Note: the PDK is modified. The flow below ran on ASAP7 with modified .lib files, in which the cells' delays, pin capacitances and power were randomly rescaled. The results are therefore not those of the original ASAP7. The other PDK files (.lef, .gds, wire RC) are unchanged.

$ cat src/rtl/seq_alu_if.sv
// Request/response bundle for seq_alu: operands and opcode in, results and done pulse out.
// Master drives requests (in_valid, A, B, Cin, OP); slave answers with in_ready and the result fields.
interface seq_alu_if #(
    parameter int WIDTH = 16
);
    logic             in_valid;
    logic             in_ready;
    logic [WIDTH-1:0] A;
    logic [WIDTH-1:0] B;
    logic             Cin;
    logic [3:0]       OP;
    logic [WIDTH-1:0] C;
    logic [WIDTH-1:0] C_hi;
    logic             Cout;
    logic             done;

    // A request is taken on a rising edge where in_valid and in_ready are both 1; nothing is queued while busy.
    modport master (
        output in_valid, A, B, Cin, OP,
        input  in_ready, C, C_hi, Cout, done
    );

    modport slave (
        input  in_valid, A, B, Cin, OP,
        output in_ready, C, C_hi, Cout, done
    );
endinterface

$ cat src/rtl/seq_alu.sv
// Sequential ALU: single-cycle arithmetic/logic ops, bit-serial shifts, shift-add multiply.
// Results stay on C/C_hi/Cout until the next done pulse.
module seq_alu #(
    parameter int WIDTH = 16,
    parameter int SHW   = 4
) (
    input  logic       clk,
    input  logic       reset,
    seq_alu_if.slave   bus,
    output logic [1:0] dbg_state
);
    localparam int CW   = SHW + 1;
    localparam int HALF = WIDTH / 2;

    localparam logic [3:0] OP_ADD  = 4'd0;
    localparam logic [3:0] OP_SUB  = 4'd1;
    localparam logic [3:0] OP_ID   = 4'd2;
    localparam logic [3:0] OP_NAND = 4'd3;
    localparam logic [3:0] OP_NOR  = 4'd4;
    localparam logic [3:0] OP_XNOR = 4'd5;
    localparam logic [3:0] OP_NOT  = 4'd6;
    localparam logic [3:0] OP_AND  = 4'd7;
    localparam logic [3:0] OP_OR   = 4'd8;
    localparam logic [3:0] OP_XOR  = 4'd9;
    localparam logic [3:0] OP_LRS  = 4'd10;
    localparam logic [3:0] OP_ARS  = 4'd11;
    localparam logic [3:0] OP_RR   = 4'd12;
    localparam logic [3:0] OP_LLS  = 4'd13;
    localparam logic [3:0] OP_MUL  = 4'd14;
    localparam logic [3:0] OP_LHI  = 4'd15;

    typedef enum logic [1:0] {
        IDLE  = 2'd0,
        SHIFT = 2'd1,
        MUL   = 2'd2
    } state_t;

    state_t           state_q, state_d;
    logic [WIDTH-1:0] c_q, c_d, c_hi_q, c_hi_d;
    logic             cout_q, cout_d, done_q, done_d;
    logic [WIDTH-1:0] work_q, work_d, acc_q, acc_d, mcand_q, mcand_d;
    logic [3:0]       op_q, op_d;
    logic [CW-1:0]    cnt_q, cnt_d;

    logic             accept;
    logic [CW-1:0]    amount;
    logic [WIDTH:0]   add_res, sub_res, mul_sum;
    logic [WIDTH-1:0] logic_res, shift_step, mul_lo;

    assign accept = bus.in_valid && (state_q == IDLE);
    assign amount = {1'b0, bus.B[SHW-1:0]};

    assign add_res = {1'b0, bus.A} + {1'b0, bus.B} + {{WIDTH{1'b0}}, bus.Cin};
    assign sub_res = {1'b0, bus.A} - {1'b0, bus.B} - {{WIDTH{1'b0}}, bus.Cin};

    // Shift-add step: conditionally add the multiplicand, then shift {acc, work} right one bit.
    assign mul_sum = {1'b0, acc_q} + (work_q[0] ? {1'b0, mcand_q} : {(WIDTH+1){1'b0}});
    assign mul_lo  = {mul_sum[0], work_q[WIDTH-1:1]};

    always_comb begin
        logic_res = '0;
        case (bus.OP)
            OP_ID:   logic_res = bus.A;
            OP_NAND: logic_res = ~(bus.A & bus.B);
            OP_NOR:  logic_res = ~(bus.A | bus.B);
            OP_XNOR: logic_res = ~(bus.A ^ bus.B);
            OP_NOT:  logic_res = ~bus.A;
            OP_AND:  logic_res = bus.A & bus.B;
            OP_OR:   logic_res = bus.A | bus.B;
            OP_XOR:  logic_res = bus.A ^ bus.B;
            OP_LHI:  logic_res = {bus.B[HALF-1:0], {HALF{1'b0}}};
            default: logic_res = '0;
        endcase
    end

    always_comb begin
        shift_step = work_q;
        case (op_q)
            OP_LRS:  shift_step = {1'b0, work_q[WIDTH-1:1]};
            OP_ARS:  shift_step = {work_q[WIDTH-1], work_q[WIDTH-1:1]};
            OP_RR:   shift_step = {work_q[0], work_q[WIDTH-1:1]};
            OP_LLS:  shift_step = {work_q[WIDTH-2:0], 1'b0};
            default: shift_step = work_q;
        endcase
    end

    always_comb begin
        state_d = state_q;
        c_d     = c_q;
        c_hi_d  = c_hi_q;
        cout_d  = cout_q;
        done_d  = 1'b0;
        work_d  = work_q;
        acc_d   = acc_q;
        mcand_d = mcand_q;
        op_d    = op_q;
        cnt_d   = cnt_q;
        case (state_q)
            IDLE: begin
                if (accept) begin
                    op_d = bus.OP;
                    case (bus.OP)
                        OP_ADD: begin
                            c_d    = add_res[WIDTH-1:0];
                            cout_d = add_res[WIDTH];
                            c_hi_d = '0;
                            done_d = 1'b1;
                        end
                        OP_SUB: begin
                            c_d    = sub_res[WIDTH-1:0];
                            cout_d = sub_res[WIDTH];
                            c_hi_d = '0;
                            done_d = 1'b1;
                        end
                        OP_LRS, OP_ARS, OP_RR, OP_LLS: begin
                            if (amount == '0) begin
                                c_d    = bus.A;
                                c_hi_d = '0;
                                cout_d = 1'b0;
                                done_d = 1'b1;
                            end else begin
                                work_d  = bus.A;
                                cnt_d   = amount;
                                state_d = SHIFT;
                            end
                        end
                        OP_MUL: begin
                            work_d  = bus.B;
                            mcand_d = bus.A;
                            acc_d   = '0;
                            cnt_d   = CW'(WIDTH);
                            state_d = MUL;
                        end
                        default: begin
                            c_d    = logic_res;
                            c_hi_d = '0;
                            cout_d = 1'b0;
                            done_d = 1'b1;
                        end
                    endcase
                end
            end
            SHIFT: begin
                work_d = shift_step;
                cnt_d  = cnt_q - 1'b1;
                if (cnt_q == CW'(1)) begin
                    c_d     = shift_step;
                    c_hi_d  = '0;
                    cout_d  = 1'b0;
                    done_d  = 1'b1;
                    state_d = IDLE;
                end
            end
            MUL: begin
                acc_d  = mul_sum[WIDTH:1];
                work_d = mul_lo;
                cnt_d  = cnt_q - 1'b1;
                if (cnt_q == CW'(1)) begin
                    c_d     = mul_lo;
                    c_hi_d  = mul_sum[WIDTH:1];
                    cout_d  = 1'b0;
                    done_d  = 1'b1;
                    state_d = IDLE;
                end
            end
            default: state_d = IDLE;
        endcase
    end

    always_ff @(posedge clk or posedge reset) begin
        if (reset) begin
            state_q <= IDLE;
            c_q     <= '0;
            c_hi_q  <= '0;
            cout_q  <= 1'b0;
            done_q  <= 1'b0;
            work_q  <= '0;
            acc_q   <= '0;
            mcand_q <= '0;
            op_q    <= '0;
            cnt_q   <= '0;
        end else begin
            state_q <= state_d;
            c_q     <= c_d;
            c_hi_q  <= c_hi_d;
            cout_q  <= cout_d;
            done_q  <= done_d;
            work_q  <= work_d;
            acc_q   <= acc_d;
            mcand_q <= mcand_d;
            op_q    <= op_d;
            cnt_q   <= cnt_d;
        end
    end

    assign bus.in_ready = (state_q == IDLE);
    assign bus.C        = c_q;
    assign bus.C_hi     = c_hi_q;
    assign bus.Cout     = cout_q;
    assign bus.done     = done_q;
    assign dbg_state    = state_q;
endmodule

$ cat src/flat_wrapper.sv
// flat-port wrapper written by rule: the top's interface ports become plain ports
module seq_alu_flat 
#(
    parameter int WIDTH = 16,
    parameter int SHW   = 4
)
  (clk, reset, dbg_state, bus_in_valid, bus_A, bus_B, bus_Cin, bus_OP, bus_in_ready, bus_C, bus_C_hi, bus_Cout, bus_done);
  seq_alu_if #(.WIDTH(WIDTH)) bus_i ();
  input  logic clk;
  input  logic reset;
  output logic [1:0] dbg_state;
  input wire logic [$bits(bus_i.in_valid)-1:0] bus_in_valid;
  input wire logic [$bits(bus_i.A)-1:0] bus_A;
  input wire logic [$bits(bus_i.B)-1:0] bus_B;
  input wire logic [$bits(bus_i.Cin)-1:0] bus_Cin;
  input wire logic [$bits(bus_i.OP)-1:0] bus_OP;
  output wire logic [$bits(bus_i.in_ready)-1:0] bus_in_ready;
  output wire logic [$bits(bus_i.C)-1:0] bus_C;
  output wire logic [$bits(bus_i.C_hi)-1:0] bus_C_hi;
  output wire logic [$bits(bus_i.Cout)-1:0] bus_Cout;
  output wire logic [$bits(bus_i.done)-1:0] bus_done;
  assign bus_i.in_valid = bus_in_valid;
  assign bus_i.A = bus_A;
  assign bus_i.B = bus_B;
  assign bus_i.Cin = bus_Cin;
  assign bus_i.OP = bus_OP;
  assign bus_in_ready = bus_i.in_ready;
  assign bus_C = bus_i.C;
  assign bus_C_hi = bus_i.C_hi;
  assign bus_Cout = bus_i.Cout;
  assign bus_done = bus_i.done;
  seq_alu #(.WIDTH(WIDTH), .SHW(SHW)) u_core (.clk(clk), .reset(reset), .bus(bus_i), .dbg_state(dbg_state));
endmodule
$ cat config.mk
export PLATFORM = asap7
export DESIGN_NAME = seq_alu_flat
export DESIGN_NICKNAME = d
export VERILOG_FILES = /design/src/rtl/seq_alu_if.sv /design/src/rtl/seq_alu.sv /design/src/flat_wrapper.sv
export SDC_FILE = /design/constraint.sdc
export NUM_CORES = 1
export LEC_CHECK = 0
export BC_NLDM_LIB_FILES = /design/modified/asap7sc7p5t_AO_RVT_FF_nldm_211120.lib /design/modified/asap7sc7p5t_INVBUF_RVT_FF_nldm_220122.lib /design/modified/asap7sc7p5t_OA_RVT_FF_nldm_211120.lib /design/modified/asap7sc7p5t_SIMPLE_RVT_FF_nldm_211120.lib /design/modified/asap7sc7p5t_SEQ_RVT_FF_nldm_220123.lib
export BUFFER_PORTS_ARGS = -buffer_cell BUFx2_ASAP7_75t_R
export CORE_ASPECT_RATIO = 2
export CORE_UTILIZATION = 40
export CORNER = BC
export CTS_BUF_LIST = BUFx16f_ASAP7_75t_R
export CTS_CLUSTER_DIAMETER = 8
export DETAILED_ROUTE_END_ITERATION = 12
export GPL_ROUTABILITY_DRIVEN = 0
export GPL_TIMING_DRIVEN = 0
export PLACE_DENSITY = 0.62
export SLEW_MARGIN = 40
export SYNTH_ARGS = -nofsm -noshare
export SYNTH_HDL_FRONTEND = slang
export SYNTH_SLANG_ARGS = --single-unit
$ cat constraint.sdc
# times in ps, capacitances in fF
create_clock -name clk -period 1280 [get_ports clk]
set_input_delay 192 -clock clk [delete_from_list [all_inputs] [get_ports clk]]
set_output_delay 192 -clock clk [all_outputs]
set_load 3 [all_outputs]
$ cat asap7_excerpts/config.mk
# From asap7/config.mk (excerpt)
# A value set with ?= is a default, which the design's own settings replace.
export DONT_USE_CELLS          = *x1p*_ASAP7* *xp*_ASAP7*
export DONT_USE_CELLS          += SDF* ICG*
export MIN_ROUTING_LAYER       ?= M2
export MIN_CLK_ROUTING_LAYER   ?= M4
export MAX_ROUTING_LAYER       ?= M7
$ cat asap7_excerpts/tech.lef
# From asap7/lef/asap7_tech_1x_201209.lef (excerpt)
LAYER M1
  TYPE ROUTING ;
  DIRECTION VERTICAL ;
  PITCH 0.036 ;
  WIDTH 0.018 ;
END M1
LAYER M2
  TYPE ROUTING ;
  DIRECTION HORIZONTAL ;
  WIDTH 0.018 ;
  PITCH 0.045 0.036 ;
END M2
LAYER M3
  TYPE ROUTING ;
  DIRECTION VERTICAL ;
  PITCH 0.036 ;
  WIDTH 0.018 ;
END M3
LAYER M4
  TYPE ROUTING ;
  DIRECTION HORIZONTAL ;
  PITCH 0.048 ;
  WIDTH 0.024 ;
END M4
LAYER M5
  TYPE ROUTING ;
  DIRECTION VERTICAL ;
  PITCH 0.048 ;
  WIDTH 0.024 ;
END M5
LAYER M6
  TYPE ROUTING ;
  DIRECTION HORIZONTAL ;
  PITCH 0.064 ;
  WIDTH 0.032 ;
END M6
LAYER M7
  TYPE ROUTING ;
  DIRECTION VERTICAL ;
  PITCH 0.064 ;
  WIDTH 0.032 ;
  TYPE ROUTING ;
  DIRECTION VERTICAL ;
END M7
# From asap7/lef/asap7sc7p5t_28_R_1x_220121a.lef (excerpt)
SITE asap7sc7p5t
  CLASS CORE ;
  SIZE 0.054 BY 0.270 ;
END asap7sc7p5t
$ cat asap7_excerpts/setRC.tcl
# From asap7/setRC.tcl (excerpt)
# kohm/um and fF/um, for estimates until the routed wires are extracted.
set_layer_rc -layer M2 -resistance 4.62311E-02 -capacitance 1.84542E-01
set_layer_rc -layer M3 -resistance 3.63251E-02 -capacitance 1.53955E-01
set_layer_rc -layer M4 -resistance 2.03083E-02 -capacitance 1.89434E-01
set_layer_rc -layer M5 -resistance 1.93005E-02 -capacitance 1.71593E-01
set_layer_rc -layer M6 -resistance 1.18619E-02 -capacitance 1.76146E-01
set_layer_rc -layer M7 -resistance 1.25311E-02 -capacitance 1.47030E-01
set_wire_rc -signal -resistance 3.23151E-02 -capacitance 1.73323E-01
set_wire_rc -clock -resistance 5.13971E-02 -capacitance 1.44549E-01
$ cat asap7_excerpts/modified/cells.lib
/* modified .lib (not the original values) */
/* Excerpt of the modified library that the flow read. Cells: for some kinds of gate, the type with
   the most total area after synthesis of the first run. It also covers part of the worst setup path
   after layout of the first run. Some of that path's arcs have their delay table, with only the
   index points near the path's slews and loads. Of an arc's conditions, only those that set its
   delay on the path are kept. Further tables are examples, with their first few index points only.
   Units and nominal conditions, the same in each file, are given once. Other cells, attributes and
   tables are omitted. */
/* /design/modified/asap7sc7p5t_AO_RVT_FF_nldm_211120.lib (modified) */
library (asap7sc7p5t_AO_RVT_FF_nldm_211120) {
  delay_model : table_lookup;
  capacitive_load_unit (1,ff);
  leakage_power_unit : "1pW";
  time_unit : "1ps";
  voltage_unit : "1V";
  nom_voltage : 0.77;
  lu_table_template (delay_template_7x7_x1) {
    variable_1 : input_net_transition;
    variable_2 : total_output_net_capacitance;
  }
  power_lut_template (power_template_7x7_x1) {
    variable_1 : input_transition_time;
    variable_2 : total_output_net_capacitance;
  }
  cell (AO21x1_ASAP7_75t_R) {
    area : 0.08748;
    leakage_power () {
      value : 127.123;
    }
    pin (Y) {
      direction : output;
      function : "(A1 * A2) + (B)";
      internal_power () {
        related_pin : "B";
        when : "(!A1 * !A2)";
        rise_power (power_template_7x7_x1) {
          index_1 ("5, 10, 20");
          index_2 ("0.72, 1.44");
          values ( \
            "0.0710009, 0.0743411", \
            "0.0675917, 0.0703403", \
            "0.0655956, 0.0680871" \
          );
        }
      }
    }
    pin (A1) {
      direction : input;
      capacitance : 0.564207;
      rise_capacitance : 0.564207;
      fall_capacitance : 0.556553;
    }
    pin (A2) {
      direction : input;
      capacitance : 0.577097;
      rise_capacitance : 0.577097;
      fall_capacitance : 0.576941;
    }
    pin (B) {
      direction : input;
      capacitance : 0.577361;
      rise_capacitance : 0.570404;
      fall_capacitance : 0.577361;
    }
  }
  cell (AO21x2_ASAP7_75t_R) {
    area : 0.10206;
    pin (Y) {
      direction : output;
      function : "(A1 * A2) + (B)";
      timing () {
        related_pin : "A2";
        timing_sense : positive_unate;
        timing_type : combinational;
        cell_fall (delay_template_7x7_x1) {
          index_1 ("10, 20, 40");
          index_2 ("1.44, 2.88");
          values ( \
            "20.9511, 23.8192", \
            "24.4847, 27.3142", \
            "30, 32.9542" \
          );
        }
      }
    }
    pin (A1) {
      direction : input;
      capacitance : 0.563868;
      rise_capacitance : 0.563868;
      fall_capacitance : 0.557745;
    }
    pin (A2) {
      direction : input;
      capacitance : 0.578358;
      rise_capacitance : 0.578289;
      fall_capacitance : 0.578358;
    }
    pin (B) {
      direction : input;
      capacitance : 0.578588;
      rise_capacitance : 0.572041;
      fall_capacitance : 0.578588;
    }
  }
}
/* /design/modified/asap7sc7p5t_INVBUF_RVT_FF_nldm_220122.lib (modified) */
library (asap7sc7p5t_INVBUF_RVT_FF_nldm_211120) {
  lu_table_template (delay_template_7x7_x1) {
    variable_1 : input_net_transition;
    variable_2 : total_output_net_capacitance;
  }
  cell (BUFx2_ASAP7_75t_R) {
    area : 0.0729;
    leakage_power () {
      value : 141.775;
    }
    pin (Y) {
      direction : output;
      function : "A";
    }
    pin (A) {
      direction : input;
      capacitance : 0.68091;
      rise_capacitance : 0.68091;
      fall_capacitance : 0.680513;
    }
  }
  cell (BUFx3_ASAP7_75t_R) {
    area : 0.08748;
    pin (Y) {
      direction : output;
      function : "A";
      timing () {
        related_pin : "A";
        timing_sense : positive_unate;
        timing_type : combinational;
        cell_fall (delay_template_7x7_x1) {
          index_1 ("40, 80");
          index_2 ("5.76, 11.52, 23.04");
          values ( \
            "28.1109, 33.4106, 43.2663", \
            "35.4186, 40.8426, 50.7741" \
          );
        }
      }
    }
    pin (A) {
      direction : input;
      capacitance : 0.818345;
      rise_capacitance : 0.818172;
      fall_capacitance : 0.818345;
    }
  }
  cell (INVx1_ASAP7_75t_R) {
    area : 0.04374;
    leakage_power () {
      value : 50.2289;
    }
    pin (Y) {
      direction : output;
      function : "!A";
      timing () {
        related_pin : "A";
        timing_sense : negative_unate;
        timing_type : combinational;
        cell_rise (delay_template_7x7_x1) {
          index_1 ("20, 40, 80, 160");
          index_2 ("0.72, 1.44, 2.88, 5.76");
          values ( \
            "10.2499, 13.6344, 18.9677, 27.9399", \
            "13.6675, 18.1557, 25.3, 36.1181", \
            "18.3701, 24.5324, 34.056, 48.6199", \
            "25.22, 33.4003, 46.0893, 65.9615" \
          );
        }
      }
    }
    pin (A) {
      direction : input;
      capacitance : 0.581159;
      rise_capacitance : 0.581126;
      fall_capacitance : 0.581159;
    }
  }
}
/* /design/modified/asap7sc7p5t_OA_RVT_FF_nldm_211120.lib (modified) */
library (asap7sc7p5t_OA_RVT_FF_nldm_211120) {
  lu_table_template (delay_template_7x7_x1) {
    variable_1 : input_net_transition;
    variable_2 : total_output_net_capacitance;
  }
  power_lut_template (power_template_7x7_x1) {
    variable_1 : input_transition_time;
    variable_2 : total_output_net_capacitance;
  }
  cell (OA21x2_ASAP7_75t_R) {
    area : 0.10206;
    leakage_power () {
      value : 229.682;
    }
    pin (Y) {
      direction : output;
      function : "(A1 * B) + (A2 * B)";
      internal_power () {
        related_pin : "B";
        when : "(!A1 * A2)";
        rise_power (power_template_7x7_x1) {
          index_1 ("5, 10, 20");
          index_2 ("1.44, 2.88");
          values ( \
            "0.201201, 0.210512", \
            "0.195734, 0.204427", \
            "0.191327, 0.197547" \
          );
        }
      }
    }
    pin (A1) {
      direction : input;
      capacitance : 0.69256;
      rise_capacitance : 0.683334;
      fall_capacitance : 0.69256;
    }
    pin (A2) {
      direction : input;
      capacitance : 0.726309;
      rise_capacitance : 0.726309;
      fall_capacitance : 0.726232;
    }
    pin (B) {
      direction : input;
      capacitance : 0.71268;
      rise_capacitance : 0.71268;
      fall_capacitance : 0.704762;
    }
  }
  cell (OA22x2_ASAP7_75t_R) {
    area : 0.1458;
    pin (Y) {
      direction : output;
      function : "(A1 * B1) + (A1 * B2) + (A2 * B1) + (A2 * B2)";
      timing () {
        related_pin : "B2";
        timing_sense : positive_unate;
        timing_type : combinational;
        when : "(A1 * A2 * !B1)";
        cell_fall (delay_template_7x7_x1) {
          index_1 ("5, 10, 20");
          index_2 ("1.44, 2.88");
          values ( \
            "17.8933, 20.2751", \
            "19.2179, 21.6058", \
            "22.2368, 24.6109" \
          );
        }
      }
    }
    pin (A1) {
      direction : input;
      capacitance : 0.684112;
      rise_capacitance : 0.675549;
      fall_capacitance : 0.684112;
    }
    pin (A2) {
      direction : input;
      capacitance : 0.727542;
      rise_capacitance : 0.727203;
      fall_capacitance : 0.727542;
    }
    pin (B1) {
      direction : input;
      capacitance : 0.630787;
      rise_capacitance : 0.630787;
      fall_capacitance : 0.630401;
    }
    pin (B2) {
      direction : input;
      capacitance : 0.692391;
      rise_capacitance : 0.692391;
      fall_capacitance : 0.685016;
    }
  }
}
/* /design/modified/asap7sc7p5t_SIMPLE_RVT_FF_nldm_211120.lib (modified) */
library (asap7sc7p5t_SIMPLE_RVT_FF_nldm_250407) {
  lu_table_template (delay_template_7x7) {
    variable_1 : input_net_transition;
    variable_2 : total_output_net_capacitance;
  }
  cell (AND2x2_ASAP7_75t_R) {
    area : 0.08748;
    cell_leakage_power : 101.442;
    leakage_power () {
      value : 101.442;
    }
    pin (Y) {
      direction : output;
      function : "(A * B)";
      timing () {
        related_pin : "A";
        timing_sense : positive_unate;
        timing_type : combinational;
        cell_rise (delay_template_7x7) {
          index_1 ("5, 10, 20");
          index_2 ("1.44, 2.88, 5.76");
          values ( \
            "14.22, 16.6549, 20.8551", \
            "15.1692, 17.6017, 21.7964", \
            "16.8631, 19.3085, 23.5156" \
          );
        }
      }
    }
    pin (A) {
      direction : input;
      capacitance : 0.559872;
      rise_capacitance : 0.559872;
      fall_capacitance : 0.548694;
    }
    pin (B) {
      direction : input;
      capacitance : 0.571241;
      rise_capacitance : 0.570378;
      fall_capacitance : 0.571241;
    }
  }
  cell (FAx1_ASAP7_75t_R) {
    area : 0.20412;
    pin (CON) {
      direction : output;
      function : "(!A * !B) + (!A * !CI) + (!B * !CI)";
      timing () {
        related_pin : "B";
        timing_sense : negative_unate;
        timing_type : combinational;
        when : "(A * !CI)";
        cell_fall (delay_template_7x7) {
          index_1 ("20, 40, 80");
          index_2 ("1.44, 2.88, 5.76");
          values ( \
            "20.7225, 27.0476, 39.4062", \
            "26.0778, 33.3367, 45.8802", \
            "32.9376, 42.4183, 58.0046" \
          );
        }
      }
    }
    pin (SN) {
      direction : output;
      function : "(A * B * !CI) + (A * !B * CI) + (!A * B * CI) + (!A * !B * !CI)";
    }
    pin (A) {
      direction : input;
      capacitance : 1.57333;
      rise_capacitance : 1.57333;
      fall_capacitance : 1.57188;
    }
    pin (B) {
      direction : input;
      capacitance : 1.72632;
      rise_capacitance : 1.72381;
      fall_capacitance : 1.72632;
    }
    pin (CI) {
      direction : input;
      capacitance : 1.27149;
      rise_capacitance : 1.26976;
      fall_capacitance : 1.27149;
    }
  }
  cell (MAJx2_ASAP7_75t_R) {
    area : 0.13122;
    cell_leakage_power : 185.336;
    leakage_power () {
      value : 185.336;
    }
    pin (Y) {
      direction : output;
      function : "(A * B) + (A * C) + (B * C)";
    }
    pin (A) {
      direction : input;
      capacitance : 0.508269;
      rise_capacitance : 0.508269;
      fall_capacitance : 0.508033;
    }
    pin (B) {
      direction : input;
      capacitance : 0.963039;
      rise_capacitance : 0.95453;
      fall_capacitance : 0.963039;
    }
    pin (C) {
      direction : input;
      capacitance : 0.829336;
      rise_capacitance : 0.827373;
      fall_capacitance : 0.829336;
    }
  }
  cell (NAND2x1_ASAP7_75t_R) {
    area : 0.08748;
    cell_leakage_power : 108.804;
    leakage_power () {
      value : 108.804;
    }
    pin (Y) {
      direction : output;
      function : "(!A) + (!B)";
      timing () {
        related_pin : "A";
        timing_sense : negative_unate;
        timing_type : combinational;
        cell_rise (delay_template_7x7) {
          index_1 ("5, 10, 20");
          index_2 ("0.72, 1.44, 2.88");
          values ( \
            "6.66925, 8.39119, 11.7384", \
            "8.07882, 9.81105, 13.181", \
            "10.5731, 12.6342, 16.137" \
          );
        }
      }
    }
    pin (A) {
      direction : input;
      capacitance : 0.884764;
      rise_capacitance : 0.884764;
      fall_capacitance : 0.857154;
    }
    pin (B) {
      direction : input;
      capacitance : 0.886051;
      rise_capacitance : 0.884731;
      fall_capacitance : 0.886051;
    }
  }
  cell (NOR2x1_ASAP7_75t_R) {
    area : 0.08748;
    cell_leakage_power : 42.2031;
    leakage_power () {
      value : 42.2031;
    }
    pin (Y) {
      direction : output;
      function : "(!A * !B)";
      timing () {
        related_pin : "A";
        timing_sense : negative_unate;
        timing_type : combinational;
        cell_rise (delay_template_7x7) {
          index_1 ("20, 40, 80, 160");
          index_2 ("1.44, 2.88");
          values ( \
            "9.38909, 12.645", \
            "11.4768, 15.3722", \
            "14.176, 19.1286", \
            "17.4131, 24.014" \
          );
        }
      }
    }
    pin (A) {
      direction : input;
      capacitance : 1.27464;
      rise_capacitance : 1.23172;
      fall_capacitance : 1.27464;
    }
    pin (B) {
      direction : input;
      capacitance : 1.2919;
      rise_capacitance : 1.2919;
      fall_capacitance : 1.28961;
    }
  }
  cell (OR2x2_ASAP7_75t_R) {
    area : 0.08748;
    pin (Y) {
      direction : output;
      function : "(A) + (B)";
      timing () {
        related_pin : "A";
        timing_sense : positive_unate;
        timing_type : combinational;
        cell_fall (delay_template_7x7) {
          index_1 ("5, 10, 20");
          index_2 ("1.44, 2.88, 5.76");
          values ( \
            "12.6314, 14.4987, 17.6113", \
            "13.5326, 15.3985, 18.5151", \
            "15.2312, 17.0978, 20.2109" \
          );
        }
      }
    }
    pin (A) {
      direction : input;
      capacitance : 0.620049;
      rise_capacitance : 0.606432;
      fall_capacitance : 0.620049;
    }
    pin (B) {
      direction : input;
      capacitance : 0.617805;
      rise_capacitance : 0.617805;
      fall_capacitance : 0.617189;
    }
  }
  cell (OR3x1_ASAP7_75t_R) {
    area : 0.08748;
    cell_leakage_power : 76.447;
    leakage_power () {
      value : 76.447;
    }
    pin (Y) {
      direction : output;
      function : "(A) + (B) + (C)";
    }
    pin (A) {
      direction : input;
      capacitance : 0.705991;
      rise_capacitance : 0.705991;
      fall_capacitance : 0.704664;
    }
    pin (B) {
      direction : input;
      capacitance : 0.662242;
      rise_capacitance : 0.649577;
      fall_capacitance : 0.662242;
    }
    pin (C) {
      direction : input;
      capacitance : 0.697969;
      rise_capacitance : 0.683816;
      fall_capacitance : 0.697969;
    }
  }
  cell (TIEHIx1_ASAP7_75t_R) {
    area : 0.04374;
    cell_leakage_power : 1.26268;
    leakage_power () {
      value : 1.26268;
    }
    pin (H) {
      direction : output;
      function : "1";
    }
  }
  cell (XNOR2x1_ASAP7_75t_R) {
    area : 0.17496;
    pin (Y) {
      direction : output;
      function : "(A * B) + (!A * !B)";
      timing () {
        related_pin : "A";
        timing_sense : positive_unate;
        timing_type : combinational;
        when : "B";
        cell_fall (delay_template_7x7) {
          index_1 ("10, 20, 40");
          index_2 ("0.72, 1.44");
          values ( \
            "16.2584, 18.0137", \
            "19.0993, 20.9435", \
            "23.4369, 25.3265" \
          );
        }
      }
    }
    pin (A) {
      direction : input;
      capacitance : 1.58035;
      rise_capacitance : 1.53839;
      fall_capacitance : 1.58035;
    }
    pin (B) {
      direction : input;
      capacitance : 1.59729;
      rise_capacitance : 1.58385;
      fall_capacitance : 1.59729;
    }
  }
  cell (XOR2x2_ASAP7_75t_R) {
    area : 0.16038;
    cell_leakage_power : 313.863;
    leakage_power () {
      value : 313.863;
    }
    pin (Y) {
      direction : output;
      function : "(A * !B) + (!A * B)";
    }
    pin (A) {
      direction : input;
      capacitance : 0.936076;
      rise_capacitance : 0.863596;
      fall_capacitance : 0.936076;
    }
    pin (B) {
      direction : input;
      capacitance : 1.01684;
      rise_capacitance : 1.01684;
      fall_capacitance : 1.01069;
    }
  }
}
/* /design/modified/asap7sc7p5t_SEQ_RVT_FF_nldm_220123.lib (modified) */
library (asap7sc7p5t_SEQ_RVT_FF_nldm_220123) {
  lu_table_template (delay_template_7x7) {
    variable_1 : input_net_transition;
    variable_2 : total_output_net_capacitance;
  }
  power_lut_template (passive_power_template_7x1) {
    variable_1 : input_transition_time;
  }
  cell (DFFASRHQNx1_ASAP7_75t_R) {
    area : 0.37908;
    leakage_power () {
      value : 190.671;
    }
    pin (QN) {
      direction : output;
      function : "IQN";
      timing () {
        related_pin : "CLK";
        timing_sense : non_unate;
        timing_type : rising_edge;
        cell_fall (delay_template_7x7) {
          index_1 ("10, 20");
          index_2 ("1.44, 2.88, 5.76");
          values ( \
            "44.4966, 51.1922, 61.4004", \
            "47.4603, 54.165, 64.3738" \
          );
        }
      }
    }
    pin (CLK) {
      direction : input;
      capacitance : 0.472963;
      rise_capacitance : 0.472963;
      fall_capacitance : 0.472781;
      internal_power () {
        when : "(!D * !RESETN * !SETN * !QN)";
        rise_power (passive_power_template_7x1) {
          index_1 ("5, 10, 20");
          values ( \
            "0.2007, 0.197796, 0.194983" \
          );
        }
      }
    }
    pin (D) {
      direction : input;
      capacitance : 0.586023;
      rise_capacitance : 0.586023;
      fall_capacitance : 0.58328;
    }
    pin (RESETN) {
      direction : input;
      capacitance : 0.754734;
      rise_capacitance : 0.754734;
      fall_capacitance : 0.752285;
    }
    pin (SETN) {
      direction : input;
      capacitance : 1.09459;
      rise_capacitance : 1.09238;
      fall_capacitance : 1.09459;
    }
    ff (IQN,IQNN) {
      clear : "!SETN";
      clocked_on : "CLK";
      next_state : "!D";
      preset : "!RESETN";
    }
  }
}
(results with the modified .lib)
* After elaboration in Yosys (flattened, before gate mapping) *
Cells that the tools add are included.

storage, ports and cells
  bits of input ports = 40
  register bits after elaboration = 93

operators by class
  bitwise logic cells = 7
  mux-type cells = 41
  reduce and logical (&&, ||, !) cells = 17
  add/sub/neg operators = 6
  equal/unequal tests = 31

operator list
  kind                count
  $mux 16             13
  $pmux 16 s3         3
  $pmux 16 s9         1
  $pmux 16 s4         2
  $pmux 16 s2         3
  $not 16->16         4
  $eq 4x4->1 const B  12
  $pmux 5 s2          2
  $add 16x16->17      1
  $add 16x17->17      1
  $add 17x1->17       1
  $sub 16x16->17      1
  $sub 17x1->17       1
  $and 16x16->16      1
  $eq 4x3->1 const B  4
  $or 16x16->16       1
  $xor 16x16->16      1
  $reduce_and 4->1    3
  $mux 5              2
  $ne 2x1->1 const B  5
  $eq 4x2->1 const B  2
  $pmux 2 s2          2
  $mux 1              6
  $mux 2              3
  23 further kinds    27

* Longest topological paths before layout *
Gate-level depths: netlist of the first run.

  depth after elaboration = 6
  mapped depth = 20
  mapped depth without buffers = 17

* Worst setup path before layout of the first run *
Ideal clock, no wire load.

  kind = reg2reg
  start = register u_core.work_q[0]
  end = register u_core.acc_q[14]
  stages on the path, launching flop included = 21
  slack = 753.8 ps
  data required time = 1273.6 ps
  arrival time = 519.9 ps
  path buffers = 4
  setup time = 6.4 ps
  cells stage by stage = DFFASRHQNx1 BUFx3 BUFx2 BUFx2 BUFx2 NOR2x1 FAx1 INVx1 FAx1 AO211x2 AO21x1 AO21x2 AO31x2 AO221x1 OA211x2 OR2x2 OA22x2 OA211x2 AO21x1 XNOR2x1 AO32x1

between the ends
  word-level cells in the longest chain between the ends = 3

RTL lines
  element                   RTL line        text
  start: declaration        seq_alu.sv:41   logic [WIDTH-1:0] work_q, work_d, acc_q, acc_d, mcand_q, mcand_d;
  start signal: assignment  seq_alu.sv:188  work_q <= work_d;
  $mux 16                   seq_alu.sv:57   assign mul_sum = {1'b0, acc_q} + (work_q[0] ? {1'b0, mcand_q} : {(WIDTH+1){1'b0}});
  $add 16x17->17            seq_alu.sv:57
  $pmux 16 s2               seq_alu.sv:98   case (state_q)
  end signal: assignment    seq_alu.sv:178  acc_q <= '0;
  end signal: assignment    seq_alu.sv:189  acc_q <= acc_d;
  end: declaration          seq_alu.sv:41

Every way passes these cells.
A chain may end at the register's enable or synchronous reset.

* Worst setup path after layout of the first run *
Ends and elaborated chain as after synthesis.

* The excerpt's cells in the synthesized netlist of the first run *
instances and area
  cell              count  area (sq um)
  DFFASRHQNx1       93     35.254
  AO21x1            118    10.323
  OA21x2            88     8.981
  NAND2x1           89     7.786
  XOR2x2            38     6.094
  BUFx2             82     5.978
  INVx1             121    5.293
  AND2x2            53     4.636
  OR3x1             53     4.636
  MAJx2             28     3.674
  OA22x2            24     3.499
  OR2x2             31     2.712
  NOR2x1            24     2.100
  FAx1              7      1.429
  XNOR2x1           2      0.350
  BUFx3             2      0.175
  AO21x2            1      0.102
  TIEHIx1           1      0.044
  other types (21)  284    36.086
  all cells         1139   139.152

* Slew, load and delay along the final worst setup path of the first run *
With extracted wires. A load is pins plus wire; the timer also models wire resistance, so a delay can differ from the table's value at that load.

start of the path
  kind = reg2reg
  launch clock arrival = 44.3 ps

arc by arc
  cell         pins     edge in and out  wire delay to the input (ps)  slew at the input (ps)  fanout  load (fF)  arc delay (ps)  output arrival (ps)
  DFFASRHQNx1  CLK->QN  rise->fall       0.0                           10.4                    6       5.07       58.9            103.3
  BUFx3        A->Y     fall->fall       0.3                           41.5                    10      9.95       31.7            135.3
  BUFx2        A->Y     fall->fall       0.4                           23.6                    10      11.55      32.8            168.5
  BUFx2        A->Y     fall->fall       3.7                           38.8                    10      10.91      36.8            209.0
  BUFx2        A->Y     fall->fall       2.4                           36.2                    10      13.05      37.6            249.0
  NOR2x1       A->Y     fall->rise       4.3                           43.9                    1       2.07       13.4            266.7
  FAx1         CI->CON  rise->fall       0.4                           16.5                    4       4.51       31.3            298.4
  INVx1        A->Y     fall->rise       1.5                           55.2                    1       1.75       22.3            322.2
  FAx1         B->CON   rise->fall       0.1                           27.5                    3       2.98       29.8            352.1
  AO211x2      B->Y     fall->fall       0.2                           41.0                    2       1.64       27.8            380.0
  AO21x1       A2->Y    fall->fall       0.1                           10.4                    3       2.15       22.0            402.1
  AO21x2       A2->Y    fall->fall       0.1                           17.4                    3       2.65       25.7            428.0
  AO31x2       A3->Y    fall->fall       0.4                           13.3                    1       0.60       18.1            446.5
  AO221x1      A2->Y    fall->fall       0.1                           6.1                     3       2.85       32.2            478.8
  OA211x2      C->Y     fall->fall       0.7                           23.4                    2       1.50       31.6            511.1
  OR2x2        A->Y     fall->fall       0.1                           10.7                    1       1.24       13.3            524.6
  OA22x2       B2->Y    fall->fall       0.2                           5.7                     3       2.82       20.1            544.9
  OA211x2      C->Y     fall->fall       0.6                           12.0                    1       0.66       26.4            571.9
  AO21x1       A2->Y    fall->fall       0.1                           8.7                     1       1.61       19.9            591.8
  XNOR2x1      A->Y     fall->fall       0.0                           13.3                    2       1.35       18.7            610.6
  AO32x1       A3->Y    fall->fall       0.1                           12.7                    1       0.70       27.3            638.1

at the end point
  arrival time = 638.1 ps
  data required time = 1318.3 ps
  slack = 680.2 ps

(results with the modified .lib)
==> out/results.tsv, run 1 <==
metric	value	unit
RSZ-0062 raised after global routing	no	
residual DRC count	0	
Pins Over Slew Limit	0	
vias in the first global route	10800	
die height	28.4	um
status	finished, final reports clean	
Total GRT Usage	0.115	
post_cts resized	0	
per-cell routed wire length	2.71	um
count of cell types in the netlist	39	
Worst Path Arrival	638	ps
area share of the largest cell type after synthesis	0.253	
worst path cell trace	BUFx3 -> BUFx2 -> BUFx2 -> BUFx2 -> NOR2x1 -> FAx1 -> INVx1 -> FAx1 -> AO211x2 -> AO21x1 -> AO21x2 -> AO31x2 -> AO221x1 -> OA211x2 -> OR2x2 -> OA22x2 -> OA211x2 -> AO21x1 -> XNOR2x1 -> AO32x1	
Placed Instances	1496	
Worst setup SP type	register	
max_slew headroom	0.647	
crit end category	register	
Clock Sinks	93	
XOR/XNOR Fraction of Synth Area	0.0878	
IR drop worst, VDD	1480	uV
top cells by area in the synthesized netlist	DFFASRHQNx1, AO21x1, OA21x2, NAND2x1, XOR2x2	
most instantiated cells after synthesis	INVx1, AO21x1, DFFASRHQNx1, NAND2x1, OA21x2	
hpwl dp	3.46	mm
clock root buffer master	BUFx16f	
IO Pins	77	
first-pass GRT wire length	6.05	mm
number of max-cap violations	0	
Num CTS Buffers	9	
FILL cells	1938	
Cell Count, Final, Fillers Out	1512	
Setup CP Type	register to register	
Final Power	757	uW
Setup Skew	4.70	ps
Mapped Avg Cell Area	0.122	um^2
Synth Cell Area	139	um^2
First-pass DRT Iterations	4	
H-tree depth	3	
layout cell share with drive strength beyond 1	0.392	
hold_buf cts	0	
Crit Path Max Fanout	10	
grt ovf	0	
vias after detailed routing	11500	
crit path max-delay cell type	DFFASRHQNx1	
Via-to-Cell Ratio	7.59	
Clk Latency, worst-skew pair	46	ps
# nets final	1360	
Setup Buffers After CTS	0	
Rows	97	
Starting Density	0.405	
CTS tree	done	
diode count	0	
Least-Margin Pin Slew	113	ps
Final Hold Fails	0	
Yosys reg bits	93	
Yosys top cell by area	DFFASRHQNx1	
post-route cell area	158	um^2
Synthesis Warnings	1	
antenna viol nets, final	0	
Final TNS setup	0	ps
Max stage delay on crit path	59	ps
core area	344	um^2
worst hold path type	register to register	
Worst path most repeated cell	BUFx2	
final setup vio count	0	
die area	431	um^2
PwrDens	4780	nW/um^2
simple-gate share of the synthesized area	0.194	
fin crit share	0.469	
leakage power	0.139	uW
final WL	4.10	mm
post-synthesis adder-cell area fraction	0.0367	
drt first-iter violations	293	
number of buffers added on ports	68	
ys async rst share	1.00	
largest net degree at the start of global routing	35	
Seq/Total Area, Yosys	0.253	
placed instance area	155	um^2
largest family of logic cells by synthesized area	compound AO/OA/AOI/OAI gates	
Die X	15.2	um
Clock Path Buffers	2	
dominant synthesized flop cell	DFFASRHQNx1	
Period minus WS final	600	ps
Req. time, crit path	1318	ps
most frequent cell after synthesis	INVx1	
compound-gate portion of the synthesized area	0.345	
Area Overhead vs Synth	13.8	%
cells after synthesis	1139	
f_max	1670	MHz
clk slew on worst S/H paths	10	ps
final cells by class:
cell class                 count  area, um^2  area share
clock inverter                 7       0.846     0.00534
timing repair buffer          71        5.72      0.0361
clock buffer                   9        2.89      0.0182
multi-input combinational    840        92.4       0.584
inverter                     121        5.32      0.0336
sequential                    93        35.3       0.223
buffer                        84        6.15      0.0389
tie                           93        4.07      0.0257
tap                          194        5.66      0.0357
power breakdown:
group	total, uW	internal, uW	switching, uW
clock network	82.8	34.3	48.4
registers	150	100	49.5
logic	525	220	304
total	757	355	402
sequential cells by signal, summed over array words and instances, names as in the netlist:
signal            count
u_core.acc_q         16
u_core.bus.C         16
u_core.bus.C_hi      16
u_core.bus.Cout       1
u_core.bus.done       1
u_core.cnt_q          5
u_core.dbg_state      2
u_core.mcand_q       16
u_core.op_q           4
u_core.work_q        16
final timing paths:
kind                                                   to  cells after the start                            from  slack [ps]
max                          u_core.acc_q[14]$_DFFE_PP0P_                     20    u_core.work_q[0]$_DFFE_PP0P_         680
min                        u_core.bus.C_hi[7]$_DFFE_PP0P_                      1  u_core.bus.C_hi[7]$_DFFE_PP0P_          40
max reg2reg                  u_core.acc_q[14]$_DFFE_PP0P_                     20    u_core.work_q[0]$_DFFE_PP0P_         680
min reg2reg                u_core.bus.C_hi[7]$_DFFE_PP0P_                      1  u_core.bus.C_hi[7]$_DFFE_PP0P_          40
max in group asynchronous    u_core.work_q[0]$_DFFE_PP0P_                      3                           reset        1061
min in group asynchronous       u_core.bus.done$_DFF_PP0_                      2                           reset         157
logic make-up (layout without fill, tap and decap cells):
| kind of cell | count (synthesis) | count (layout) |
|---|---|---|
| buffers and inverters | 205 | 292 |
| adders and majority gates | 35 | 35 |
| DFF | 93 | 93 |
| and+or+nand+nor | 304 | 304 |
| xor gates and xnor gates | 76 | 76 |
| AOI/OAI and AO/OA | 425 | 425 |
| other | 1 | 93 |
critical path: cells and delay by family, from the launching register on:
family	cells	cell delay [ps]
AO/OA/AOI/OAI	10	251
buffers and inverters	5	161
adder cells (fa/ha/maj)	2	61
flip-flops	1	59
AND/OR/NAND/NOR	2	27
XOR/XNOR	1	19
cell usage in the layout, fill, tap and decap left out, drive strengths merged, types with 8 or more instances in the layout:
cell / instances
AND2: 53
AND3: 34
AND4: 8
AO21: 119
AO22: 13
AO221: 15
AO32: 37
AOI21: 24
AOI22: 12
BUF: 164
DFFASRHQN: 93
INV: 127
MAJ: 28
NAND2: 89
NOR2: 24
OA21: 88
OA211: 37
OA22: 24
OAI21: 25
OAI22: 19
OR2: 31
OR3: 53
OR4: 8
TIEHI: 93
XNOR2: 38
XOR2: 38
layer usage:
layer / routed length, um / vias up / part of all wire / GRT usage
M2: 1140 / 6487 / 0.28 / 0.184
M5: 275 / 0 / 0.067 / 0.0553
M3: 2490 / 595 / 0.61 / 0.295
M7: 0 / - / 0 / 0
M4: 197 / 133 / 0.048 / 0.0139
M1: - / 4258 / - / -
M6: 0 / 0 / 0 / 0
stage by stage:
stage | utilization | hold slack, ps | setup WS [ps]
after global placement | 0.447 | 39.6 | 696
after floorplan | - | 38.5 | 754
final | 0.461 | 39.6 | 680
after global routing | 0.461 | 41.4 | 668
after detailed placement | 0.450 | 39.8 | 690
after CTS | 0.461 | 40.0 | 684
Note: power is estimated with default switching activity, not from simulation.
==> run 2, diff against run 1 <==
==> constraint.sdc (replaced) <==
# times in ps, capacitances in fF
create_clock -name clk -period 580 [get_ports clk]
set_input_delay 87 -clock clk [delete_from_list [all_inputs] [get_ports clk]]
set_output_delay 87 -clock clk [all_outputs]
set_load 3 [all_outputs]
(results with the modified .lib)
==> run 2 against run 1 <==
Net effect: global-route usage is essentially flat; maximum frequency grew 6.8%; largest power group unchanged; clock power grew 120%; largest cell class unchanged; critical endpoint unchanged; sequential power grew 120%; register-to-register slack lost 660 ps; setup slack lost 660 ps; power grew 120%; via count shrank 0.35%; first-iteration DRC count shrank 13%.
==> out/results.tsv, run 2 (same netlist as run 1, synthesis figures left out) <==
metric	value	unit	change
Placed Instances	1496		unchanged
status	finished, final reports clean		
f_max	1780	MHz	+6.8%
placed instance area	155	um^2	unchanged
Die X	15.2	um	unchanged
Rows	97		unchanged
Area Overhead vs Synth	13.8	%	about the same
Starting Density	0.405		unchanged
IO Pins	77		unchanged
die height	28.4	um	unchanged
Clk Latency, worst-skew pair	47	ps	about the same
commonest non-fill, non-tap cell in the layout	BUFx2		
fin crit share	0.968		+0.500
vias after detailed routing	11400		-0.35%
PwrDens	10600	nW/um^2	+120%
Period minus WS final	562	ps	-38.2 ps
crit path max-delay cell type	DFFASRHQNx1		
worst hold path type	register to register		
Setup Skew	5.43	ps	+0.732 ps
Worst setup SP type	register		
Req. time, crit path	619	ps	-700 ps
leakage power	0.139	uW	about the same
drt first-iter violations	255		-13%
Max stage delay on crit path	59	ps	about the same
Pins Over Slew Limit	0		unchanged
Total GRT Usage	0.115		about the same
# nets final	1360		unchanged
CTS tree	done		
multi-input logic area	92.4	um^2	unchanged
final WL	4.09	mm	-0.27%
clk slew on worst S/H paths	11	ps	about the same
Setup CP Type	register to register		
antenna viol nets, final	0		unchanged
hpwl dp	3.46	mm	unchanged
Num CTS Buffers	9		unchanged
Via-to-Cell Ratio	7.56		-0.35%
number of buffers added on ports	68		unchanged
Clock Sinks	93		unchanged
Least-Margin Pin Slew	109	ps	-4.05 ps
residual DRC count	0		unchanged
IR drop worst, VDD	3240	uV	+120%
final setup vio count	0		unchanged
RSZ-0062 raised after global routing	no		
first-pass GRT wire length	6.05	mm	about the same
post-route cell area	158	um^2	about the same
FILL cells	1939		+0.052%
diode count	0		unchanged
per-cell routed wire length	2.71	um	-0.27%
Clock Path Buffers	2		unchanged
Reg area	35.3	um^2	unchanged
crit end category	register		
layout cell share with drive strength beyond 1	0.392		unchanged
core area	344	um^2	unchanged
max_slew headroom	0.659		+0.0126
Cell Count, Final, Fillers Out	1512		unchanged
clock root buffer master	BUFx16f		
First-pass DRT Iterations	4		unchanged
Crit Path Max Fanout	19		+9
most frequent cells in the layout	BUFx2, INVx1, AO21x1, DFFASRHQNx1, TIEHIx1		
grt ovf	0		unchanged
number of max-cap violations	0		unchanged
vias in the first global route	10800		+0.074%
worst path cell trace	BUFx3 -> BUFx2 -> BUFx3 -> NOR2x1 -> FAx1 -> INVx1 -> FAx1 -> AO211x2 -> AO21x1 -> AO21x2 -> AO31x2 -> AO221x1 -> OA211x2 -> OR2x2 -> OA22x2 -> OA211x2 -> AO21x1 -> XNOR2x1 -> AO32x1		
die area	431	um^2	unchanged
Final Hold Fails	0		unchanged
Worst Path Arrival	600	ps	-38 ps
H-tree depth	3		unchanged
largest net degree at the start of global routing	35		unchanged
==> run 2: changes by cell type in the layout (fill, tap and decap cells not counted) <==
cell and delta:
BUFx3 +2, BUFx2 -2
==> run 2: cell type report <==
type,instances,share of cell area
Sequential cell,93,0.223
Clock buffer,9,0.0182
Tap cell,194,0.0357
Buffer,83,0.0385
Clock inverter,7,0.00534
Tie cell,93,0.0257
Multi-Input combinational cell,840,0.584
Timing Repair Buffer,72,0.0366
Inverter,121,0.0336
==> run 2: worst paths after layout <==
path	start	to	slack, ps	cells past startpoint
max in group asynchronous	reset	u_core.acc_q[8]$_DFFE_PP0P_	466	3
max	u_core.work_q[0]$_DFFE_PP0P_	u_core.acc_q[14]$_DFFE_PP0P_	18	19
min in group asynchronous	reset	u_core.bus.done$_DFF_PP0_	52	2
min reg2reg	u_core.bus.C_hi[7]$_DFFE_PP0P_	u_core.bus.C_hi[7]$_DFFE_PP0P_	40	1
min	u_core.bus.C_hi[7]$_DFFE_PP0P_	u_core.bus.C_hi[7]$_DFFE_PP0P_	40	1
max reg2reg	u_core.work_q[0]$_DFFE_PP0P_	u_core.acc_q[14]$_DFFE_PP0P_	18	19
==> run 2: what timing repair did <==
action,CTS,global route
setup buffers,1,0
gates resized for setup,1,0
endpoints found under the hold margin,0,0
setup endpoints to repair,4,3
hold buffers,0,0
pin swaps,1,0
==> run 2: metrics by stage <==
step	total power (uW)	utilization	worst slack [ps]	TNS [ps]	hold slack, ps
CTS	1670	0.461	2.31	0	40.0
global route	1730	0.461	3.83	0	41.4
finish	1670	0.461	18.3	0	39.6
detailed placement	1480	0.450	-10.2	-19.7	39.8
global placement	1470	0.447	-3.93	-6.85	39.6
floorplan	1290	-	53.8	0	38.5
==> run 2: power breakdown <==
group          leakage, uW  total, uW  switching, uW  internal, uW
sequential          0.0108        330            109           221
clock              0.00553        183            108          75.8
combinational        0.123       1160            670           488
total                0.139       1670            887           784
==> run 2: critical path: cells and delay by family, from the launching register on <==
| family | cells | cell delay [ps] |
|---|---|---|
| AND/OR/NAND/NOR | 2 | 26 |
| flip-flops | 1 | 59 |
| buffers and inverters | 4 | 131 |
| XOR/XNOR | 1 | 19 |
| adder cells (fa/ha/maj) | 2 | 52 |
| AO/OA/AOI/OAI | 10 | 251 |
==> run 2: routing by layer <==
metal,vias up,track usage,routed length [um],part of all wire
M7,-,0,0,0
M6,0,0,0,0
M5,0,0.0553,276,0.067
M4,131,0.0139,198,0.048
M3,594,0.295,2480,0.61
M2,6450,0.184,1140,0.28
M1,4258,-,-,-
==> run 3, diff against run 2 <==
--- a/config.mk
+++ b/config.mk
@@ -10,7 +10,7 @@
 export CORE_ASPECT_RATIO = 2
 export CORE_UTILIZATION = 40
 export CORNER = BC
-export CTS_BUF_LIST = BUFx16f_ASAP7_75t_R
+export CTS_BUF_LIST = BUFx4_ASAP7_75t_R BUFx8_ASAP7_75t_R
 export CTS_CLUSTER_DIAMETER = 8
 export DETAILED_ROUTE_END_ITERATION = 12
 export GPL_ROUTABILITY_DRIVEN = 0
(results with the modified .lib)
==> run 3 against run 2 <==
Net effect: sequential share of layout area up 0.17 points; via count hardly changed; sequential power about the same; global-route usage barely moved; highest routed layer unchanged; maximum frequency barely moved; first-iteration DRC count up 15%; wire length is the same; register-to-register slack is essentially flat; utilization shrank 0.35 points; final cell count is the same.
==> out/results.tsv, run 3 (same netlist as run 1, synthesis figures left out) <==
metric	value	unit	change
Clock Path Buffers	2		unchanged
PwrDens	10300	nW/um^2	-2.2%
FILL cells	1944		+0.26%
commonest non-fill, non-tap cell in the layout	BUFx2		
per-cell routed wire length	2.71	um	unchanged
hold_sp	u_core.bus.C_hi[7]$_DFFE_PP0P_		
Num CTS Buffers	9		unchanged
multi-input logic area	92.4	um^2	unchanged
max_slew headroom	0.657		-0.00172
clock root buffer master	BUFx8		
Least-Margin Pin Slew	110	ps	+0.549 ps
Crit Path Max Fanout	19		unchanged
leakage power	0.137	uW	-1.7%
residual DRC count	0		unchanged
final WL	4.09	mm	unchanged
number of buffers added on ports	68		unchanged
Cell Count, Final, Fillers Out	1512		unchanged
Final Power	1620	uW	-3.0%
die area	431	um^2	unchanged
antenna viol nets, final	0		unchanged
worst path cell trace	BUFx3 -> BUFx2 -> BUFx3 -> NOR2x1 -> FAx1 -> INVx1 -> FAx1 -> AO211x2 -> AO21x1 -> AO21x2 -> AO31x2 -> AO221x1 -> OA211x2 -> OR2x2 -> OA22x2 -> OA211x2 -> AO21x1 -> XNOR2x1 -> AO32x1		
die height	28.4	um	unchanged
f_max	1780	MHz	about the same
worst r2r dst	u_core.acc_q[14]$_DFFE_PP0P_		
crit end category	register		
Reg2Reg Depth	19		unchanged
vias after detailed routing	11400		+0.017%
vias in the first global route	10800		+0.074%
fin util	0.457		-0.00348
drt first-iter violations	294		+15%
Clock Sinks	93		unchanged
clk slew on worst S/H paths	15	ps	+5 ps
Clk Latency, worst-skew pair	49	ps	+2 ps
Total GRT Usage	0.115		about the same
hold-critical path endpoint	u_core.bus.C_hi[7]$_DFFE_PP0P_		
Worst R2R Setup Slack	18	ps	about the same
crit path max-delay cell type	DFFASRHQNx1		
Reg area	35.3	um^2	unchanged
# nets final	1360		unchanged
largest net degree at the start of global routing	35		unchanged
fin crit share	0.969		about the same
Max stage delay on crit path	60	ps	about the same
layout cell share with drive strength beyond 1	0.392		unchanged
hpwl dp	3.46	mm	unchanged
Placed Instances	1496		unchanged
Seq pwr share	0.203		+0.005
Die X	15.2	um	unchanged
Setup CP Type	register to register		
placed instance area	155	um^2	unchanged
Worst setup SP type	register		
Pins Over Slew Limit	0		unchanged
Rows	97		unchanged
Gate power share	0.713		+0.020
M4 wire length	192	um	-3.0%
Via-to-Cell Ratio	7.56		about the same
M3 WL	2.48	mm	+0.20%
hold_buf cts	0		unchanged
H-tree depth	3		unchanged
clock network power share	0.084		-0.026
Period minus WS final	562	ps	+0.101 ps
First-pass DRT Iterations	4		unchanged
IO Pins	77		unchanged
max layer used	M5		
first-pass GRT wire length	6.06	mm	about the same
worst hold path type	register to register		
grt ovf	0		unchanged
Final Hold Fails	0		unchanged
most frequent cells in the layout	BUFx2, INVx1, AO21x1, DFFASRHQNx1, TIEHIx1		
core area	344	um^2	unchanged
M2 WL	1.14	mm	+0.44%
RSZ-0062 raised after global routing	no		
CTS tree	done		
diode count	0		unchanged
Area Overhead vs Synth	12.9	%	
status	finished, final reports clean		
Setup Skew	3.90	ps	-1.53 ps
Req. time, crit path	623	ps	+4 ps
P_sw	870	uW	-1.9%
sw frac	0.536		+0.00573
IR drop worst, VDD	2320	uV	-29%
final setup vio count	0		unchanged
Starting Density	0.405		unchanged
internal power	752	uW	-4.1%
Worst Path Arrival	604	ps	+4 ps
worst r2r src	u_core.work_q[0]$_DFFE_PP0P_		
post-route cell area	157	um^2	-0.76%
hold depth	1		unchanged
number of max-cap violations	0		unchanged
-- run 3: changes by cell type in the layout (fill, tap and decap cells not counted) --
cell     before  now
BUFx16f      10    1
INVx2         1    0
BUFx8         0   10
-- run 3: worst max path at each step --
stage | from | endpoint | depth (start not counted)
after floorplan | u_core.work_q[0]$_DFFE_PP0P_ | u_core.acc_q[14]$_DFFE_PP0P_ | 20
after global placement | u_core.work_q[0]$_DFFE_PP0P_ | u_core.acc_q[14]$_DFFE_PP0P_ | 20
after detailed placement | u_core.work_q[0]$_DFFE_PP0P_ | u_core.acc_q[14]$_DFFE_PP0P_ | 20
after CTS | u_core.work_q[0]$_DFFE_PP0P_ | u_core.acc_q[14]$_DFFE_PP0P_ | 20
after global routing | u_core.work_q[0]$_DFFE_PP0P_ | u_core.acc_q[14]$_DFFE_PP0P_ | 19
final | u_core.work_q[0]$_DFFE_PP0P_ | u_core.acc_q[14]$_DFFE_PP0P_ | 19
-- run 3: power by group through the flow --
stage	clock network [uW]	logic [uW]	registers, uW
5_1_grt	143	1200	336
3_3_place_gp	0	1140	332
4_1_cts	136	1160	328
6_report	136	1160	329
2_1_floorplan	0	970	316
3_5_place_dp	0	1150	332
-- run 3: cell type report --
| type | count | area share |
|---|---|---|
| multi-input combinational | 840 | 0.588 |
| sequential | 93 | 0.224 |
| inverter | 121 | 0.0339 |
| tie | 93 | 0.0259 |
| timing repair buffer | 72 | 0.0369 |
| buffer | 83 | 0.0388 |
| tap | 194 | 0.0360 |
| clock inverter | 6 | 0.00501 |
| clock buffer | 10 | 0.0111 |
-- run 3: routing by layer --
| metal | global-route usage | vias up |
|---|---|---|
| M7 | 0 | - |
| M4 | 0.0139 | 133 |
| M2 | 0.184 | 6499 |
| M6 | 0 | 0 |
| M5 | 0.0548 | 0 |
| M1 | - | 4258 |
| M3 | 0.295 | 545 |
-- run 3: timing repair --
item | CTS | global route
setup buffers | 1 | 0
pin swaps | 1 | 0
setup endpoints to repair | 4 | 4
gates resized for setup | 1 | 0
-- run 3: worst max-delay path, delay by kind of cell (launching register included) --
family | cells | cell delay, ps
xor+xnor | 1 | 19
compound gates | 10 | 251
fa+ha+maj | 2 | 52
buf+inv | 4 | 131
simple gates | 2 | 26
flops | 1 | 60
-- run 3: per-stage QoR --
step	setup slack, ps	setup TNS, ps	hold WS [ps]
6_report	18.2	0	39.8
5_1_grt	3.71	0	41.4
4_1_cts	3.28	0	40.0
3_5_place_dp	-10.2	-19.7	39.8
3_3_place_gp	-3.93	-6.85	39.6
2_1_floorplan	53.8	0	38.5
